==> src/rtl/ca_gen_scheduler_if.sv <==
// Engine handshake bundle between the generation scheduler and the update engine.
interface ca_gen_scheduler_if;
  logic eng_start;
  logic eng_hold;
  logic mem_grant_eng;
  logic eng_done;

  modport master (
    output eng_start,
    output eng_hold,
    output mem_grant_eng,
    input  eng_done
  );

  modport slave (
    input  eng_start,
    input  eng_hold,
    input  mem_grant_eng,
    output eng_done
  );
endinterface

==> src/rtl/ca_gen_scheduler.sv <==
// ca_gen_scheduler: paces cellular-automaton generations against VGA frames.
// The engine only touches cell memory during vertical blanking, and the
// displayed buffer flips only in blanking so the picture never tears.
module ca_gen_scheduler #(
  parameter int GEN_DIV = 4,
  parameter int FDIV_W  = 3,
  parameter int GEN_W   = 16
) (
  input  logic               vga_clk,
  input  logic               clrn,
  input  logic               vblank,
  input  logic               frame_tick,
  input  logic               run_en,
  input  logic               step_req,
  ca_gen_scheduler_if.master eng,
  output logic               disp_buf,
  output logic [GEN_W-1:0]   gen_count,
  output logic               busy,
  output logic               late
);

  localparam logic [1:0] ST_IDLE = 2'd0;
  localparam logic [1:0] ST_RUN  = 2'd1;
  localparam logic [1:0] ST_HOLD = 2'd2;
  localparam logic [1:0] ST_SWAP = 2'd3;

  localparam logic [FDIV_W-1:0] FDIV_LAST = FDIV_W'(GEN_DIV - 1);

  logic [1:0]        state_q, state_d;
  logic [FDIV_W-1:0] frame_cnt_q, frame_cnt_d;
  logic              step_pend_q, step_pend_d;
  logic              eng_start_q, eng_start_d;
  logic              eng_hold_q, eng_hold_d;
  logic              grant_q, grant_d;
  logic              disp_buf_q, disp_buf_d;
  logic [GEN_W-1:0]  gen_count_q, gen_count_d;
  logic              busy_q, busy_d;
  logic              late_q, late_d;
  logic              launch;

  // Next-state logic: frame dividing, launch decision, blanking-window tracking and swap.
  always_comb begin
    state_d     = state_q;
    frame_cnt_d = frame_cnt_q;
    disp_buf_d  = disp_buf_q;
    gen_count_d = gen_count_q;
    late_d      = late_q;
    launch      = 1'b0;

    case (state_q)
      ST_IDLE: begin
        if (frame_tick) begin
          if (step_pend_q || (run_en && (frame_cnt_q == FDIV_LAST))) begin
            launch = 1'b1;
          end else if (run_en) begin
            frame_cnt_d = frame_cnt_q + 1'b1;
          end
          if (launch) begin
            frame_cnt_d = '0;
            state_d     = ST_RUN;
          end
        end
      end
      ST_RUN: begin
        if (eng.eng_done) begin
          state_d = ST_SWAP;
        end else if (!vblank) begin
          state_d = ST_HOLD;
          late_d  = 1'b1;
        end
      end
      ST_HOLD: begin
        if (eng.eng_done) begin
          state_d = ST_SWAP;
        end else if (frame_tick) begin
          state_d = ST_RUN;
        end
      end
      ST_SWAP: begin
        if (vblank) begin
          disp_buf_d  = ~disp_buf_q;
          gen_count_d = gen_count_q + 1'b1;
          state_d     = ST_IDLE;
        end
      end
      default: state_d = ST_IDLE;
    endcase

    step_pend_d = step_req | (step_pend_q & ~launch);
    eng_start_d = launch;
    grant_d     = (state_d == ST_RUN);
    eng_hold_d  = (state_d == ST_HOLD);
    busy_d      = (state_d != ST_IDLE);
  end

  // State and registered outputs, cleared asynchronously by clrn.
  always_ff @(posedge vga_clk or negedge clrn) begin
    if (!clrn) begin
      state_q     <= ST_IDLE;
      frame_cnt_q <= '0;
      step_pend_q <= 1'b0;
      eng_start_q <= 1'b0;
      eng_hold_q  <= 1'b0;
      grant_q     <= 1'b0;
      disp_buf_q  <= 1'b0;
      gen_count_q <= '0;
      busy_q      <= 1'b0;
      late_q      <= 1'b0;
    end else begin
      state_q     <= state_d;
      frame_cnt_q <= frame_cnt_d;
      step_pend_q <= step_pend_d;
      eng_start_q <= eng_start_d;
      eng_hold_q  <= eng_hold_d;
      grant_q     <= grant_d;
      disp_buf_q  <= disp_buf_d;
      gen_count_q <= gen_count_d;
      busy_q      <= busy_d;
      late_q      <= late_d;
    end
  end

  assign eng.eng_start     = eng_start_q;
  assign eng.eng_hold      = eng_hold_q;
  assign eng.mem_grant_eng = grant_q;
  assign disp_buf          = disp_buf_q;
  assign gen_count         = gen_count_q;
  assign busy              = busy_q;
  assign late              = late_q;

endmodule
==> src/flat_wrapper.sv <==
// flat-port wrapper written by rule: the top's interface ports become plain ports
module ca_gen_scheduler_flat 
#(
  parameter int GEN_DIV = 4,
  parameter int FDIV_W  = 3,
  parameter int GEN_W   = 16
)
  (vga_clk, clrn, vblank, frame_tick, run_en, step_req, disp_buf, gen_count, busy, late, eng_eng_start, eng_eng_hold, eng_mem_grant_eng, eng_eng_done);
  ca_gen_scheduler_if eng_i ();
  input  logic vga_clk;
  input  logic clrn;
  input  logic vblank;
  input  logic frame_tick;
  input  logic run_en;
  input  logic step_req;
  output logic disp_buf;
  output logic [GEN_W-1:0] gen_count;
  output logic busy;
  output logic late;
  output wire logic [$bits(eng_i.eng_start)-1:0] eng_eng_start;
  output wire logic [$bits(eng_i.eng_hold)-1:0] eng_eng_hold;
  output wire logic [$bits(eng_i.mem_grant_eng)-1:0] eng_mem_grant_eng;
  input wire logic [$bits(eng_i.eng_done)-1:0] eng_eng_done;
  assign eng_eng_start = eng_i.eng_start;
  assign eng_eng_hold = eng_i.eng_hold;
  assign eng_mem_grant_eng = eng_i.mem_grant_eng;
  assign eng_i.eng_done = eng_eng_done;
  ca_gen_scheduler #(.GEN_DIV(GEN_DIV), .FDIV_W(FDIV_W), .GEN_W(GEN_W)) u_core (.vga_clk(vga_clk), .clrn(clrn), .vblank(vblank), .frame_tick(frame_tick), .run_en(run_en), .step_req(step_req), .eng(eng_i), .disp_buf(disp_buf), .gen_count(gen_count), .busy(busy), .late(late));
endmodule
==> config.mk <==
export PLATFORM = ihp-sg13g2
export DESIGN_NAME = ca_gen_scheduler_flat
export DESIGN_NICKNAME = d
export VERILOG_FILES = /design/src/rtl/ca_gen_scheduler_if.sv /design/src/rtl/ca_gen_scheduler.sv /design/src/flat_wrapper.sv
export SDC_FILE = /design/constraint.sdc
export NUM_CORES = 1
export LEC_CHECK = 0
export BUFFER_PORTS_ARGS = -buffer_cell sg13g2_buf_2
export CAP_MARGIN = 0
export CORE_MARGIN = 22
export CORE_UTILIZATION = 40
export CTS_CLUSTER_DIAMETER = 120
export CTS_CLUSTER_SIZE = 8
export DETAILED_ROUTE_END_ITERATION = 6
export GPL_TIMING_DRIVEN = 0
export PLACE_DENSITY_LB_ADDON = 0.08
export SLEW_MARGIN = 10
export SYNTH_ARGS = -nofsm -noshare
export SYNTH_HDL_FRONTEND = slang
export SYNTH_SLANG_ARGS = --single-unit
export TNS_END_PERCENT = 20
==> constraint.sdc <==
create_clock -name vga_clk -period 1.06 [get_ports vga_clk]
set_clock_uncertainty 0.15 [all_clocks]
set_input_delay 0.106 -clock vga_clk [delete_from_list [all_inputs] [get_ports vga_clk]]
set_output_delay 0.106 -clock vga_clk [all_outputs]
set_load 0.005 [all_outputs]
After elaboration in Yosys (flattened, before gate mapping). Index checks and enable logic that the tools add are counted.

Logic and storage cells: 49. Register bits: 28. Bits in read-only memories: 0. Bits in latches: 0. Bits in writable memories: 0. Input port bits: 7. Memories kept: 0. Output and inout bits: 22.

Shift-type cells: 0. Reductions and logical operators: 8. Div/mod/pow operators: 0. Bitwise operators: 6. Order comparisons: 0. Muxes and demuxes: 16. $mul: 0. Add/subtract/negate cells: 2. Eq/ne operators: 7.

Operators by type and width (count): $add A16 B1 Y16 const B (1); $mux W2 (7); $mux W3 (3); $pmux W2 S4 (1); $eq A2 B2 Y1 const B (3); $mux W1 (5); $eq A2 B1 Y1 const B (2); $not A1 Y1 (4); $reduce_and A4 Y1 (1); $reduce_bool A2 Y1 (2); $add A3 B1 Y3 const B (1); $eq A3 B2 Y1 const B (1); $reduce_and A3 Y1 (1); $logic_not A2 Y1 (1); $ne A2 B2 Y1 const B (1); $reduce_and A2 Y1 (1); $and A1 B1 Y1 (1); $logic_and A1 B1 Y1 (1); $logic_or A1 B1 Y1 (1); $or A1 B1 Y1 (1).

Logic depth before layout (Yosys ltp). Gate-level depths: netlist (run 1).

Depth in word-level cells: 11. Mapped depth: 4. Mapped depth without buffers: 4.

Least setup slack after synthesis (run 1). Ideal clock, no wire load.

Path type: flip-flop to flip-flop. From: register u_core.gen_count_q[2], in the netlist u_core.gen_count[2]. To: register u_core.gen_count_q[9], in the netlist u_core.gen_count[9]. Data required time: 0.787 ns. Data arrival time: 0.902 ns. Setup time: 0.123 ns. Path slack: -0.115 ns. Buffers on the path: 0. Stages on the path, launching flop included: 5. Period minus slack after synthesis: 1.175 ns. Cell sequence: dfrbpq_1 nand4_1 nor3_2 nand4_1 xnor2_1.

Longest elaborated chain between the ends: 1.

RTL lines: start: declaration (line ca_gen_scheduler.sv:36) `logic [GEN_W-1:0] gen_count_q, gen_count_d;`; start signal: assignment (line ca_gen_scheduler.sv:117) `gen_count_q <= gen_count_d;`; $add A16 B1 Y16 (line ca_gen_scheduler.sv:82) `gen_count_d = gen_count_q + 1'b1;`.

No other way between the ends. A chain may end at the register's enable or synchronous reset.

Worst setup path in the final report (run 1).
From: register u_core.gen_count_q[4], in the netlist u_core.gen_count[4]. To: register u_core.gen_count_q[9], in the netlist u_core.gen_count[9].

The elaborated chain is that of the path after synthesis.

==> results of run 1 <==
==> synth_stat cells (all sizes together) <==
master	count	area [um^2]
a21oi	3	27.22
a221oi	2	29.03
and2	2	18.14
and3	5	63.50
and4	1	14.52
dfrbpq	28	1372
inv	8	43.55
nand2	8	58.06
nand2b	2	18.14
nand3	4	36.29
nand4	6	65.32
nor2	5	36.29
nor3	1	16.33
nor4	2	32.66
o21ai	7	63.50
or2	3	27.22
xnor2	12	174.2
xor2	5	72.58
==> how the worst max path moves through the flow <==
stage,to,depth (start not counted)
floorplan,u_core.gen_count[9]$_DFFE_PN0P_,4
global placement,u_core.gen_count[12]$_DFFE_PN0P_,4
detailed placement,u_core.gen_count[12]$_DFFE_PN0P_,4
CTS,u_core.gen_count[15]$_DFFE_PN0P_,5
global route,u_core.gen_count[12]$_DFFE_PN0P_,6
finish,u_core.gen_count[9]$_DFFE_PN0P_,6
==> logic make-up (layout without fill, tap and decap cells) <==
group	count (synthesis)	in the layout	share of synthesized area, %
xor gates and xnor gates	17	17	11.38
AOI/OAI and AO/OA	12	12	5.523
DFF	28	28	63.26
and+or+nand+nor	39	39	17.82
buffers and inverters	8	67	2.008
==> through the flow <==
stage	worst slack (ps)	hold slack, ps	instances
CTS	-79.24	10.13	159
global route	-157.0	13.90	163
global placement	-230.6	119.4	132
detailed placement	-263.9	119.1	137
finish	-92.90	9.313	163
floorplan	-78.43	53.01	104
==> where the power goes <==
part | internal (mW) | total, mW | switching, mW
sequential | 1.76 | 1.86 | 0.0927
combinational | 0.300 | 0.580 | 0.279
clock | 0.206 | 0.435 | 0.228
==> state kept, by name, indices dropped and copies added (netlist names) <==
signal                    flops
u_core.late                   1
u_core.eng.mem_grant_eng      1
u_core.state_q                2
u_core.disp_buf               1
u_core.eng.eng_start          1
u_core.gen_count             16
u_core.frame_cnt_q            3
u_core.busy                   1
u_core.eng.eng_hold           1
u_core.step_pend_q            1
==> routing by layer <==
layer   share of wire, %  wire length (um)  GRT usage [%]  vias up
Metal1                 -                 -              -      495
Metal2                54              2032          10.14      391
Metal4               1.3                48              0        0
Metal5                 0                 0              0        -
Metal3                45              1671          6.176        8
==> repair_timing <==
| action | in CTS | in global routing |
|---|---|---|
| setup buffers | 11 | 4 |
| pin swaps | 8 | 7 |
| endpoints found under the setup margin | 11 | 17 |
| endpoints found under the hold margin | 3 | 0 |
| hold buffers | 3 | 0 |
| resized for setup | 10 | 7 |
==> worst max-delay path, stage by stage, from the launching register on <==
cell and delay [ps]:
dfrbpq_2 200, nand4_1 120, buf_4 110, nor3_2 100, buf_2 110, nand4_1 130, xnor2_1 120
==> layout make-up <==
| cell class | instances | area share [%] |
|---|---|---|
| clock buffers | 8 | 3.401 |
| inverters | 8 | 1.570 |
| multi-input cells | 68 | 27.86 |
| flip-flops and latches | 28 | 50.10 |
| repair buffers | 51 | 17.07 |
==> summary.md, run 1 <==
| Metric | Value |
|---|---|
| Max-fanout violation count | 0 |
| WP data arrival | 1090 ps |
| Slew Limit Fails | 0 |
| CTS tree | built |
| CTS Buffer Depth | 2 |
| Final #Nets | 169 |
| Syn_nets | 111 |
| Root buffer cell | buf_4 |
| PwrDens | 1035 nW/um^2 |
| Setup_tns | -576.8 ps |
| Overall global routing resource usage | 3.953% |
| Commonest non-fill, non-tap cell in the layout | buf_2 |
| Minimum clock period after layout | 1153 ps |
| Hold EP | u_core.disp_buf$_DFFE_PN0P_ |
| DRC Markers | 0 |
| Crit start category | flop |
| RSZ-0062 raised after global routing | yes |
| Final Hold Viols | 0 |
| DP HPWL | 2773 um |
| Hold Startpoint | vblank |
| FF+latch area | 1390 um^2 |
| Synth warnings | 1 |
| Slew @ Worst Pin | 237.2 ps |
| Mean Syn Cell Area | 20.85 um^2 |
| I/O pin total | 29 |
| FF-to-FF Start | u_core.gen_count[4]$_DFFE_PN0P_ |
| DRT iter0 DRCs | 42 |
| Critical path type | flop to flop |
| Post-route cell area | 2774 um^2 |
| DRT antenna net count | 0 |
| Vias | 894 |
| Worst-Skew Late Latency | 200 ps |
| Fin util | 52.60% |
| Leak | 172.2 nW |
| Full die area | 13840 um^2 |
| Layout cell share with drive strength beyond 1 | 36.81% |
| Max Cap Viol | 0 |
| PortBufs | 28 |
| Initial Util | 41.11% |
| Grt ovf | 0 |
| Register area share after synthesis | 63.26% |
| Initial antenna violation count | 0 |
| Area growth syn-to-layout | 27.95% |
| Failing checks | setup timing |
| Vias per cell | 5.485 |
| GPL Wtd Cong | 0.5227 |
| Global-route wire length before repair | 5745 um |
| Die Ht | 117.6 um |
| Worst reg2reg setup slack | -90 ps |
| Core box area | 5274 um^2 |
| Relative slew margins | 90.54% |
| Count of final setup violators | 11 |
| Setup crit end kind | flop |
| Vias in the first global route | 907 |
| FMAX | 0.8674 GHz |
| Sink Count | 28 |
| Mapped Area | 2168 um^2 |
| Post-synth cell types | 19 |
| Worst Path Max Fanout | 3 |
| Run status | finished, violations left |
| Critical path required time | 1000 ps |
| Worst r2r path cells | 6 |
| Area occupied by multi-input gates | 772.9 um^2 |
| Peak supply drop | 12.21 mV |
| Largest net degree at the start of global routing | 9 |
| Post-DR wirelength/cell | 23.02 um |
| Placed Instance Area | 2468 um^2 |
| Clk slew on worst S/H paths | 50 ps |
| Leading cell types in the layout, fill and taps excluded | buf_2, dfrbpq_1, buf_1, xnor2_1, dfrbpq_2 |
| Total routed wirelength | 3752 um |
| Final period utilization | 108.8% |
| N_taps | 0 |
| Inserted Clock Buffers | 5 |
| Hold crit path type | primary input to flop |
| Synthesized flop and latch total | 28 |
| H-tree levels | 2 |
| Mapped Cells | 104 |
| # diodes | 0 |
| Final critical-path setup slack | -92.90 ps |
| Reg2Reg Capture Point | u_core.gen_count[9]$_DFFE_PN0P_ |
| DIE WIDTH | 117.6 um |
| Std cell rows | 19 |
| Hold path cells | 3 |
| CP startpoint | u_core.gen_count[4]$_DFFE_PN0P_ |
| Router iterations before antenna repair | 5 |
| Fillers | 299 |
| Total Power | 2.871 mW |
Power figures use the tool's default switching activity.
==> inputs of run 2 (changes only) <==
--- a/config.mk
+++ b/config.mk
@@ -5,13 +5,15 @@
 export SDC_FILE = /design/constraint.sdc
 export NUM_CORES = 1
 export LEC_CHECK = 0
-export BUFFER_PORTS_ARGS = -buffer_cell sg13g2_buf_2
 export CAP_MARGIN = 0
+export CELL_PAD_IN_SITES_DETAIL_PLACEMENT = 0
+export CELL_PAD_IN_SITES_GLOBAL_PLACEMENT = 1
 export CORE_MARGIN = 22
 export CORE_UTILIZATION = 40
 export CTS_CLUSTER_DIAMETER = 120
 export CTS_CLUSTER_SIZE = 8
 export DETAILED_ROUTE_END_ITERATION = 6
+export DONT_BUFFER_PORTS = 1
 export GPL_TIMING_DRIVEN = 0
 export PLACE_DENSITY_LB_ADDON = 0.08
 export SLEW_MARGIN = 10
==> run 2 against run 1 <==
The flow finishes with violations (hold timing, setup timing). Worst setup slack lost 19 ps. Sequential power grew 4%. Sequential share of layout area grew 7.1 points. Die area is the same. Critical path type unchanged. Critical endpoint is now u_core.gen_count[15]$_DFFE_PN0P_.
==> summary.md, run 2 (synthesis results as in run 1) <==
| Metric | Value |
|---|---|
| Total routed wirelength | 3394 um (-9.5%) |
| Final critical-path setup slack | -111.5 ps (-18.58 ps) |
| Slew Limit Fails | 0 (unchanged) |
| CP Cell Sequence | nand4_1 > buf_4 > nor4_2 > nand3_1 > xnor2_1 |
| Largest net degree at the start of global routing | 29 (+20) |
| Die Ht | 117.6 um (unchanged) |
| Std cell rows | 19 (unchanged) |
| DRT antenna net count | 0 (unchanged) |
| H-tree levels | 2 (unchanged) |
| Final #Nets | 128 (-24%) |
| Setup_tns | -689.3 ps (-112.5 ps) |
| N_taps | 0 (unchanged) |
| Worst reg2reg setup slack | -110 ps (-20 ps) |
| Run status | finished, violations left |
| Critical path required time | 990 ps (about the same) |
| Routed wl Metal4 | 32 um (-33%) |
| Setup crit end kind | flop |
| RSZ-0062 raised after global routing | yes |
| Placed Instance Area | 2177 um^2 (-12%) |
| Worst Path Max Fanout | 6 (+3) |
| Count of final setup violators | 10 (-1) |
| WL Metal3 | 1615 um (-3.4%) |
| Leading cell types in the layout, fill and taps excluded | dfrbpq_1, xnor2_1, inv_1 |
| Vias in the first global route | 772 (-15%) |
| CTS Buffer Depth | 2 (unchanged) |
| Inserted Clock Buffers | 5 (unchanged) |
| Final period utilization | 110.5% (+1.8 points) |
| WP buf/inv | 1 (-1) |
| Failing checks | hold timing, setup timing |
| Vias | 736 (-18%) |
| Router iterations before antenna repair | 4 (-1) |
| Relative slew margins | 90.11% (-0.42 points) |
| Worst-Skew Late Latency | 200 ps (about the same) |
| DIE WIDTH | 117.6 um (unchanged) |
| Fin util | 45.92% (-6.7 points) |
| FMAX | 0.8536 GHz (-1.6%) |
| Grt ovf | 0 (unchanged) |
| Max Cap Viol | 0 (unchanged) |
| Post-route cell area | 2422 um^2 (-13%) |
| Final Hold Viols | 28 (+28) |
| Vias per cell | 6.033 (+10%) |
| Largest register FFs | 16 (unchanged) |
| DRC Markers | 0 (unchanged) |
| # diodes | 0 (unchanged) |
| WP data arrival | 1100 ps (about the same) |
| Root buffer cell | buf_4 |
| Minimum clock period after layout | 1171 ps (+18.58 ps) |
| Critical Path Max Stage Delay | 220 ps (+20 ps) |
| Slowest CP cell | dfrbpq_2 |
| Max-fanout violation count | 0 (unchanged) |
| CTS tree | built |
| Initial Util | 41.11% (unchanged) |
| Commonest non-fill, non-tap cell in the layout | dfrbpq_1 |
| Kind of cell adding the most delay to the critical path | simple AND/OR/NAND/NOR gates |
| Hold slack | -144.4 ps (-153.7 ps) |
| Hold crit path type | primary input to asynchronous set/reset pin |
| Critical path type | flop to flop |
| Area growth syn-to-layout | 11.72% |
| Peak supply drop | 6.025 mV (-51%) |
| I/O pin total | 29 (unchanged) |
| GPL Wtd Cong | 0.5074 (-2.9%) |
| Slew @ Worst Pin | 247.9 ps (+10.64 ps) |
| Crit start category | flop |
| PwrDens | 1100 nW/um^2 (+6.2%) |
| Setup WS pre-CTS | -272.8 ps (-8.959 ps) |
| Layout cell share with drive strength beyond 1 | 18.03% (-19 points) |
| Initial antenna violation count | 0 (unchanged) |
| Sink Count | 28 (unchanged) |
| Full die area | 13840 um^2 (unchanged) |
| DRT iter0 DRCs | 32 (-24%) |
| Clk slew on worst S/H paths | 50 ps (about the same) |
| Global-route wire length before repair | 5342 um (-7.0%) |
| PortBufs | 0 (-100%) |
| Post-DR wirelength/cell | 27.82 um (+21%) |
| Metal2 wire length | 1746 um (-14%) |
| Overall global routing resource usage | 3.678% (-0.27 points) |
| Fillers | 312 (+4.3%) |
| Leak | 189.4 nW (+10%) |
| DP HPWL | 2459 um (-11%) |
| Core box area | 5274 um^2 (unchanged) |
[run 2: cell count changes in the layout (fill, tap and decap cells not counted), sizes merged]
cell         delta
buf            -43
dlygate4sd3     +2
[run 2: layer usage]
| layer | vias to the layer above | global-route usage [%] | part of all wire, % |
|---|---|---|---|
| Metal4 | 0 | 0 | 0.94 |
| Metal5 | - | 0 | 0 |
| Metal1 | 416 | - | - |
| Metal2 | 314 | 9.170 | 51 |
| Metal3 | 6 | 5.943 | 48 |
[run 2: what timing repair did]
action	in CTS	in global routing
hold buffers	4	1
endpoints found under the hold margin	40	29
pin swaps	7	3
setup buffers	5	0
setup endpoints to repair	11	13
resized for setup	4	2
[run 2: where the power goes]
part	switching (mW)	internal [mW]
Sequential	0.174	1.77
Combinational	0.138	0.158
Clock	0.220	0.206
Total	0.532	2.13
[run 2: metrics by stage]
stage	instances	total power [mW]
floorplan	104	2.123
global placement	104	2.224
detailed placement	104	2.236
CTS	121	2.687
global route	122	2.789
finish	122	2.664
[run 2: worst paths after layout]
kind                                                    from  cells past startpoint                                end
max reg2reg                      u_core.state_q[1]$_DFF_PN0_                      5   u_core.gen_count[15]$_DFFE_PN0P_
min reg2reg                u_core.frame_cnt_q[2]$_DFFE_PN0P_                      2  u_core.frame_cnt_q[2]$_DFFE_PN0P_
min in group vga_clk                                  vblank                      3    u_core.gen_count[1]$_DFFE_PN0P_
max in group asynchronous                               clrn                      0   u_core.gen_count[15]$_DFFE_PN0P_
max                              u_core.state_q[1]$_DFF_PN0_                      5   u_core.gen_count[15]$_DFFE_PN0P_
min                                                     clrn                      0  u_core.frame_cnt_q[2]$_DFFE_PN0P_
[run 2: layout make-up]
| class | instances | area, um^2 | area share (%) |
|---|---|---|---|
| Clock buffer | 8 | 94.35 | 3.895 |
| Sequential cell | 28 | 1384 | 57.15 |
| Multi-Input combinational cell | 68 | 762.0 | 31.46 |
| Timing Repair Buffer | 10 | 137.9 | 5.693 |
| Inverter | 8 | 43.55 | 1.798 |
==> inputs of run 3 (changes only) <==
--- a/config.mk
+++ b/config.mk
@@ -9,13 +9,14 @@
 export CELL_PAD_IN_SITES_DETAIL_PLACEMENT = 0
 export CELL_PAD_IN_SITES_GLOBAL_PLACEMENT = 1
 export CORE_MARGIN = 22
-export CORE_UTILIZATION = 40
+export CORE_UTILIZATION = 44
 export CTS_CLUSTER_DIAMETER = 120
 export CTS_CLUSTER_SIZE = 8
 export DETAILED_ROUTE_END_ITERATION = 6
 export DONT_BUFFER_PORTS = 1
 export GPL_TIMING_DRIVEN = 0
 export PLACE_DENSITY_LB_ADDON = 0.08
+export RECOVER_POWER = 100
 export SLEW_MARGIN = 10
 export SYNTH_ARGS = -nofsm -noshare
 export SYNTH_HDL_FRONTEND = slang
==> run 3 against run 2 <==
The flow still finishes with violations (hold timing, setup timing). Via count up 7.9%. Register-to-register slack about the same. Non-clock buffer count up 2. Final cell count up 1.6%. Wire length up 1.4%. Fmax up 0.74%. Total power up 4.3%. Design area up 2.2%. Sequential power about the same. Clock power about the same. Critical path type unchanged. Largest power group unchanged.
==> summary.md, run 3 (synthesis results as in run 1) <==
| Metric | Value |
|---|---|
| Hold slack | -147.2 ps (-2.819 ps) |
| Total Power | 2.778 mW (+4.3%) |
| PwrDens | 1122 nW/um^2 (+2.0%) |
| FMAX | 0.8599 GHz (+0.74%) |
| FF+latch area | 1390 um^2 (+0.39%) |
| Vias per cell | 6.403 (+6.1%) |
| Die Ht | 114.2 um (-2.9%) |
| Minimum clock period after layout | 1163 ps (-8.603 ps) |
| Clk slew on worst S/H paths | 50 ps (about the same) |
| DIE WIDTH | 114.2 um (-2.9%) |
| Commonest non-fill, non-tap cell in the layout | dfrbpq_1 |
| WL Metal3 | 1672 um (+3.5%) |
| Largest register FFs | 16 (unchanged) |
| DRT iter0 DRCs | 19 (-41%) |
| Critical path type | flop to flop |
| Routed wl Metal4 | 4 um (-88%) |
| Count of final setup violators | 10 (unchanged) |
| Metal4 usage | 0% (unchanged) |
| Peak supply drop | 8.140 mV (+35%) |
| CP startpoint | u_core.gen_count[3]$_DFFE_PN0P_ |
| Metal2 wire length | 1763 um (+0.97%) |
| DRT antenna net count | 0 (unchanged) |
| Leading cell types in the layout, fill and taps excluded | dfrbpq_1, xnor2_1, dfrbpq_2, buf_4 |
| Worst reg2reg setup slack | -100 ps (about the same) |
| Worst r2r path cells | 6 (+1) |
| RSZ-0062 raised after global routing | yes |
| Inst Count DP | 104 (unchanged) |
| I/O pin total | 29 (unchanged) |
| Post-route cell area | 2477 um^2 (+2.2%) |
| Layout Cells excl Fill | 124 (+1.6%) |
| Root buffer cell | buf_4 |
| Inserted Clock Buffers | 5 (unchanged) |
| Metal3 GRT Util | 6.530% (+0.59 points) |
| Critical path required time | 990 ps (about the same) |
| H-tree levels | 2 (unchanged) |
| Post-DR wirelength/cell | 27.74 um (-0.28%) |
| Full die area | 13040 um^2 (-5.7%) |
| Initial antenna violation count | 0 (unchanged) |
| Vias | 794 (+7.9%) |
| Layout cell share with drive strength beyond 1 | 23.39% (+5.4 points) |
| Sink Count | 28 (unchanged) |
| Setup crit end kind | flop |
| GPL Wtd Cong | 0.4938 (-2.7%) |
| GR peak layer | Metal2 |
| Vias in the first global route | 837 (+8.4%) |
| Max Cap Viol | 0 (unchanged) |
| Area growth syn-to-layout | 14.23% |
| Fillers | 255 (-18%) |
| Hold-fix buffers at CTS | 4 (unchanged) |
| Core box area | 4768 um^2 (-9.6%) |
| CTS tree | built |
| Initial Util | 45.47% (+4.4 points) |
| Final critical-path setup slack | -102.9 ps (+8.603 ps) |
| Relative slew margins | 90.21% (+0.098 points) |
| Reg2Reg Capture Point | u_core.gen_count[9]$_DFFE_PN0P_ |
| Global-route wire length before repair | 5328 um (-0.26%) |
| DRC Markers | 0 (unchanged) |
| Worst Path Max Fanout | 5 (-1) |
| Area occupied by multi-input gates | 765.7 um^2 (+0.48%) |
| WP data arrival | 1090 ps (about the same) |
| Slew @ Worst Pin | 245.4 ps (-2.454 ps) |
| Worst Setup EP | u_core.gen_count[9]$_DFFE_PN0P_ |
| Hold crit path type | primary input to asynchronous set/reset pin |
| Router iterations before antenna repair | 4 (unchanged) |
| Final #Nets | 130 (+1.6%) |
| Worst-Skew Late Latency | 200 ps (about the same) |
| PortBufs | 0 (unchanged) |
| Failing checks | hold timing, setup timing |
| Max-fanout violation count | 0 (unchanged) |
| CTS Buffer Depth | 2 (unchanged) |
| N_taps | 0 (unchanged) |
| Final period utilization | 109.7% (-0.81 points) |
| Final Hold Viols | 28 (unchanged) |
| Std cell rows | 18 (-1) |
| Crit start category | flop |
| Leak | 158.6 nW (-16%) |
| Total routed wirelength | 3440 um (+1.4%) |
| Grt ovf | 0 (unchanged) |
| Slew Limit Fails | 0 (unchanged) |
| Setup WS pre-CTS | -271.6 ps (+1.218 ps) |
| DP HPWL | 2407 um (-2.1%) |
| Largest net degree at the start of global routing | 29 (unchanged) |
| Metal2 Resource Use GR | 9.438% (+0.27 points) |
| Placed Instance Area | 2177 um^2 (unchanged) |
| Run status | finished, violations left |
| Overall global routing resource usage | 3.901% (+0.22 points) |
| FF-to-FF Start | u_core.gen_count[3]$_DFFE_PN0P_ |
| # diodes | 0 (unchanged) |
run 3: repair_timing:
item | CTS | global route
hold endpoints to repair | 41 | 28
setup buffers | 7 | 1
pin swaps | 9 | 2
gates cloned | 0 | 0
gates resized for setup | 8 | 8
setup endpoints to repair | 11 | 15
run 3: final cells by class:
cell class | instances | area share [%]
inverter | 8 | 1.831
multi-input combinational | 68 | 30.92
clock buffer | 8 | 3.810
sequential | 28 | 56.12
timing repair buffer | 12 | 7.326
run 3: worst min path at each step:
| stage | from | end | slack (ps) | depth (start not counted) |
|---|---|---|---|---|
| 2_1_floorplan | clrn | u_core.busy$_DFF_PN0_ | 50 | 0 |
| 3_3_place_gp | clrn | u_core.frame_cnt_q[2]$_DFFE_PN0P_ | 60 | 0 |
| 3_5_place_dp | clrn | u_core.frame_cnt_q[2]$_DFFE_PN0P_ | 70 | 0 |
| 4_1_cts | clrn | u_core.frame_cnt_q[2]$_DFFE_PN0P_ | -140 | 0 |
| 5_1_grt | clrn | u_core.frame_cnt_q[2]$_DFFE_PN0P_ | -160 | 0 |
| 6_report | clrn | u_core.frame_cnt_q[2]$_DFFE_PN0P_ | -150 | 0 |
run 3: stage by stage:
step | TNS (ps) | util (%)
2_1_floorplan | -307.4 | -
3_3_place_gp | -1746 | 45.66
3_5_place_dp | -2009 | 45.66
4_1_cts | -660.2 | 50.84
5_1_grt | -1407 | 51.94
6_report | -623.7 | 51.94
run 3: report_power, final:
| part | switching [mW] | internal (mW) |
|---|---|---|
| sequential | 0.155 | 1.77 |
| combinational | 0.188 | 0.244 |
| clock | 0.217 | 0.206 |
run 3: per-layer routing:
layer	part of all wire (%)	vias up
Metal1	-	416
Metal2	51	376
Metal3	49	2
Metal4	0.12	0
Metal5	0	-
run 3: worst max-delay path, stage by stage, from the launching register on:
cell      delay (ps)
dfrbpq_2         220
nand4_1          130
buf_4            110
nor3_2           100
buf_2            120
nand4_1          110
xnor2_1          110
